### src/rtl/cg_pkg.sv
// cg_pkg: constants, sub-block running-disparity rule and the RD-/RD+ valid
//    code-group tables for the 8B/10B lane checker.
// Latency: n/a (package). Backpressure: n/a.
// Bit order of a code group: bit 9 = a ... bit 0 = j (abcdei fghj).
package cg_pkg;

   localparam int CG_W = 10;

   localparam logic [CG_W-1:0] K28_5_RDN = 10'b0011111010;
   localparam logic [CG_W-1:0] K28_5_RDP = 10'b1100000101;

   // Comma pattern is the first seven bits (abcdeif) of either K28.5 column.
   localparam logic [6:0] COMMA_RDN = K28_5_RDN[9:3];
   localparam logic [6:0] COMMA_RDP = K28_5_RDP[9:3];

   // 5b/6b sub-block codes (abcdei), RD- column, indexed by EDCBA.
   // The RD+ column is the complement for unbalanced codes and for D.7.
   localparam logic [5:0] T6_RDN [32] = '{
      6'b100111, 6'b011101, 6'b101101, 6'b110001, 6'b110101, 6'b101001, 6'b011001, 6'b111000,
      6'b111001, 6'b100101, 6'b010101, 6'b110100, 6'b001101, 6'b101100, 6'b011100, 6'b010111,
      6'b011011, 6'b100011, 6'b010011, 6'b110010, 6'b001011, 6'b101010, 6'b011010, 6'b111010,
      6'b110011, 6'b100110, 6'b010110, 6'b110110, 6'b001110, 6'b101110, 6'b011110, 6'b101011
   };

   // 3b/4b sub-block codes (fghj), RD- column, indexed by HGF (index 7 = P7).
   localparam logic [3:0] T4_RDN [8] = '{
      4'b1011, 4'b1001, 4'b0101, 4'b1100, 4'b1101, 4'b1010, 4'b0110, 4'b1110
   };

   // The 12 special code groups, RD- column; RD+ column is the full complement.
   localparam logic [CG_W-1:0] K_RDN [12] = '{
      10'b0011110100, 10'b0011111001, 10'b0011110101, 10'b0011110011,
      10'b0011110010, K28_5_RDN,      10'b0011110110, 10'b0011111000,
      10'b1110101000, 10'b1101101000, 10'b1011101000, 10'b0111101000
   };

   // Running disparity at the end of one sub-block. For the 4b case only
   // sb[3:0] is looked at.
   function automatic logic sub_rd(input logic [5:0] sb, input logic is_6b,
                                   input logic rd_in);
      int   ones;
      logic res;
      res = rd_in;
      if (is_6b) begin
         ones = $countones(sb);
         if (ones > 3 || sb == 6'b000111)      res = 1'b1;
         else if (ones < 3 || sb == 6'b111000) res = 1'b0;
      end else begin
         ones = $countones(sb[3:0]);
         if (ones > 2 || sb[3:0] == 4'b0011)      res = 1'b1;
         else if (ones < 2 || sb[3:0] == 4'b1100) res = 1'b0;
      end
      return res;
   endfunction

   // Encodes one data octet for the given entering RD.
   function automatic logic [CG_W-1:0] enc_d(input logic [7:0] octet, input logic rd_in);
      logic [4:0] x;
      logic [2:0] y;
      logic [5:0] s6;
      logic [3:0] s4;
      logic       rd_mid;
      logic       use_a7;
      x  = octet[4:0];
      y  = octet[7:5];
      s6 = T6_RDN[x];
      if (rd_in && ($countones(s6) != 3 || s6 == 6'b111000)) s6 = ~s6;
      rd_mid = sub_rd(s6, 1'b1, rd_in);
      // Alternate x.7 encoding avoids a run of five equal bits across the boundary.
      use_a7 = (y == 3'd7) &&
               ((!rd_mid && (x == 5'd17 || x == 5'd18 || x == 5'd20)) ||
                ( rd_mid && (x == 5'd11 || x == 5'd13 || x == 5'd14)));
      s4 = use_a7 ? 4'b0111 : T4_RDN[y];
      if (rd_mid && ($countones(s4) != 2 || s4 == 4'b1100)) s4 = ~s4;
      return {s6, s4};
   endfunction

   function automatic logic [1023:0] build_valid(input logic rd_in);
      logic [1023:0]   tbl;
      logic [CG_W-1:0] cw;
      tbl = '0;
      for (int i = 0; i < 256; i++) begin
         cw = enc_d(8'(i), rd_in);
         tbl[cw] = 1'b1;
      end
      for (int k = 0; k < 12; k++) begin
         cw = rd_in ? ~K_RDN[k] : K_RDN[k];
         tbl[cw] = 1'b1;
      end
      return tbl;
   endfunction

   // One bit per 10-bit value: set when the value is a legal code group.
   localparam logic [1023:0] VALID_RDN = build_valid(1'b0);
   localparam logic [1023:0] VALID_RDP = build_valid(1'b1);

endpackage

### src/rtl/cg_lane_checker_lane.sv
// cg_lane_check: one lane of the code-group checker (table lookup, RD register,
//    comma detect, saturating error counter). Latency 1 cycle; no backpressure.
// Ports: clk, reset (sync, high), valid, code_group[9:0], clr_cnt -> cg, invalid,
//    comma, rd, err_cnt. Counter is built only when CG_ERR_CNT_EN is defined.
module cg_lane_check import cg_pkg::*; #(
   parameter int CNT_W = 8
) (
   input  logic             clk,
   input  logic             reset,
   input  logic             valid,
   input  logic [CG_W-1:0]  code_group,
   input  logic             clr_cnt,
   output logic [CG_W-1:0]  cg,
   output logic             invalid,
   output logic             comma,
   output logic             rd,
   output logic [CNT_W-1:0] err_cnt
);

   logic in_table;
   logic comma_now;
   logic rd_mid;
   logic rd_next;

   // rd is the registered RD after the previous group, i.e. the RD this group
   // is checked against. RD advances even for groups not in the table.
   always_comb begin
      in_table  = rd ? VALID_RDP[code_group] : VALID_RDN[code_group];
      comma_now = (code_group[9:3] == COMMA_RDN) || (code_group[9:3] == COMMA_RDP);
      rd_mid    = sub_rd(code_group[9:4], 1'b1, rd);
      rd_next   = sub_rd({2'b00, code_group[3:0]}, 1'b0, rd_mid);
   end

   // cg and rd hold through idle cycles; the per-group flags read as 0.
   always_ff @(posedge clk) begin
      if (reset) begin
         cg      <= '0;
         invalid <= 1'b0;
         comma   <= 1'b0;
         rd      <= 1'b0;
      end else if (valid) begin
         cg      <= code_group;
         invalid <= ~in_table;
         comma   <= comma_now;
         rd      <= rd_next;
      end else begin
         invalid <= 1'b0;
         comma   <= 1'b0;
      end
   end

`ifdef CG_ERR_CNT_EN
   // Clear wins over a coincident error; the count sticks at all-ones.
   always_ff @(posedge clk) begin
      if (reset) begin
         err_cnt <= '0;
      end else if (clr_cnt) begin
         err_cnt <= '0;
      end else if (valid && !in_table && err_cnt != {CNT_W{1'b1}}) begin
         err_cnt <= err_cnt + 1'b1;
      end
   end
`else
   logic unused_clr;
   assign unused_clr = clr_cnt;
   assign err_cnt    = '0;
`endif

endmodule

### config.mk
export PLATFORM = ihp-sg13g2
export DESIGN_NAME = cg_lane_check
export DESIGN_NICKNAME = d
export VERILOG_FILES = /design/src/rtl/cg_pkg.sv /design/src/rtl/cg_lane_checker_lane.sv
export SDC_FILE = /design/constraint.sdc
export NUM_CORES = 1
export LEC_CHECK = 0
export BUFFER_PORTS_ARGS = -buffer_cell sg13g2_buf_4
export CAP_MARGIN = 20
export CORE_MARGIN = 18
export CORE_UTILIZATION = 35
export DETAILED_ROUTE_END_ITERATION = 8
export PLACE_DENSITY_LB_ADDON = 0.05
export SYNTH_ARGS = -nofsm -noshare
export SYNTH_HDL_FRONTEND = slang
export SYNTH_SLANG_ARGS = --single-unit
### constraint.sdc
create_clock -name clk -period 1.5 [get_ports clk]
set_clock_uncertainty 0.2 [all_clocks]
set_input_delay 0.3 -clock clk [delete_from_list [all_inputs] [get_ports clk]]
set_output_delay 0.3 -clock clk [all_outputs]
set_load 0.01 [all_outputs]
==> impl_metrics.ini <==
[route]
ant_nets = 0
wire_per_inst_um = 20.7
vias = 1532
drt_pre_antenna_iters = 4
wl_um = 5670
viasPerCell = 5.59
first_iter_violations = 81
drc = 0

[worst_setup_path]
crit_slowest_cell = or2_1
critPathKind = in -> reg
crit_chain = buf_4, buf_2, or2_1, nand3_1, nand4_1, and4_1, nor4_2, a22oi_1
arrival_ns = 1.24
critPathTopFamily = simple AND/OR/NAND/NOR gates
critPathRequiredTime_ns = 1.35
setup.worst_path.start_class = primary input
endpoint_kind = register
rr_worst_depth = 5
critPathMaxStageDelay_ns = 0.15
cp_max_fo = 8
crit_cells = 8
path_buf_inv = 2

[cts]
cts_resized = 0
cts_tree = done
postCtsSetupBuffers = 0
cts_root_buf = buf_4
clock-sinks = 13
cts.path.max_buffers = 2
postCtsHoldBufs = 0
cts_buffers = 3
clock_latency_ns = 0.17
cts.htree.levels = 1
path_clk_slew_ns = 0.05

[global_route]
antenna_found_initial = 0
grt_pass1_wl_um = 9220
grt_max_degree = 9
grt_pass1_vias = 1603
grtUsageTotal = 0.0565
overflow = 0

[yosys]
ys_warn_count = 1
synth_cell_type_count = 33
synth_cells = 198
syn_avg_cell_area_um2 = 12.2
synth-main-ff-cell = dfrbpq_1
seq_area_frac_synth = 0.263
ys_ff_latch = 13
syn_area_mm2 = 0.00242

[placement]
dp_slack_ns = -0.0654
port_buffers = 25
hpwl_um = 4790
gp_congestion = 0.546

[timing]
period_share = 0.925
grt_setup_unrepaired = false
layout_min_cycle_time_ns = 1.39
hold_violations = 0
fmax_ghz = 0.721
drv_fanout = 0
layout_setup_ws_ns = 0.113
worst_pin_slew_ns = 0.224
slew-limit-headroom = 0.911
finalSetupViolCount = 0
slew_viol_final = 0

[die]
start_util = 0.369
die_w_um = 119
coreArea_mm2 = 0.00655
ioPinCount = 35
die_y_um = 119
nWellTaps = 0
rows = 21
dieArea_mm2 = 0.0142

[power_and_ir_drop]
powerDensity_mw_per_mm2 = 283
power_mw = 0.891
p_leak_nw = 225
max-vdd-ir-drop_uv = 1960

[worst_hold_path]
hold_class = in -> reg
hold-path-cell-count = 2

[flow_run]
maxCapViolCount = 0

[final_layout]
drive_above_1_share = 0.142
synthToLayoutAreaGrowth_pct = 30.1
n_antenna_cell = 0
fin_nets = 289

[run_status]
outcome = completed
## cell usage after synthesis (all sizes together), types with 7 or more instances
library cell | count | share of area
inv | 7 | 0.016
nand2b | 13 | 0.049
buf | 23 | 0.11
a21oi | 26 | 0.098
dfrbpq | 13 | 0.26
o21ai | 13 | 0.049
nand3 | 9 | 0.034
nand4 | 7 | 0.032
nor3 | 8 | 0.030
nand2 | 23 | 0.069
nor2 | 11 | 0.036
and2 | 7 | 0.026
## kinds of logic after synthesis
| family | synth area share |
|---|---|
| XOR/XNOR | 0.0240 |
| multiplexers | 0.00750 |
| AND/OR/NAND/NOR | 0.386 |
| other | 0.00600 |
| flip-flops | 0.263 |
| buffers and inverters | 0.125 |
| AO/OA/AOI/OAI | 0.188 |
## metrics by stage
step	instance area (um^2)	hold WS (ns)	setup TNS [ns]	utilization	instances
after floorplan	2560	0.108	0	-	217
after global placement	3100	0.0930	-0.0251	0.473	270
after detailed placement	3100	0.0974	-0.0885	0.473	270
after CTS	3150	0.0809	0	0.480	274
after global routing	3150	0.0845	0	0.480	274
final	3150	0.0824	0	0.480	274
## layout by cell type, fill, tap and decap left out, types with 3 or more instances in the layout
cell type and n:
buf_1 43, buf_4 28, a21oi_1 26, nand2_1 23
o21ai_1 13, nand2b_1 13, dfrbpq_1 13, tiehi 13
nand3_1 9, nor2_1 9, inv_1 8, nor3_1 8
tielo 8, and2_1 7, nand4_1 7, and3_1 5
nor2b_1 5, nor4_1 4, buf_2 4, buf_8 4
xnor2_1 3, or2_1 3, a221oi_1 3, a22oi_1 3
## state kept, by name (all words and copies together) (netlist names)
name	cells
cg	10
comma	1
rd	1
invalid	1
## report_power, final
group / total [mW] / switching [mW] / internal [mW]
logic: 0.245 / 0.128 / 0.117
clock network: 0.150 / 0.0736 / 0.0758
registers: 0.496 / 0.00621 / 0.489
total: 0.891 / 0.208 / 0.682
## routing by layer
metal   routed length [um]  vias up  global-route usage
Metal2                2890      671               0.136
Metal3                2580       42              0.0907
Metal4                 193        0             0.00573
Metal5                   0        -                   0
Metal1                   -      819                   -
## area by class of cell
cell class / count / area [um^2]
Multi-Input combinational cell: 153 / 1460
Fill cell: 427 / 3410
Timing Repair Buffer: 76 / 806
Inverter: 7 / 38.1
Clock inverter: 1 / 5.44
Sequential cell: 13 / 637
Clock buffer: 3 / 43.5
Tie cell: 21 / 152
## worst paths after layout
kind                           start            endpoint  slack, ns
hold reg to reg   cg[2]$_SDFFE_PP0P_  cg[2]$_SDFFE_PP0P_       0.11
setup / recovery       code_group[5]  invalid$_SDFF_PP0_       0.11
hold / removal                 reset  cg[2]$_SDFFE_PP0P_       0.08
setup reg to reg     rd$_SDFFE_PP0P_  invalid$_SDFF_PP0_       0.47
Note: power is estimated with default switching activity, not from simulation.
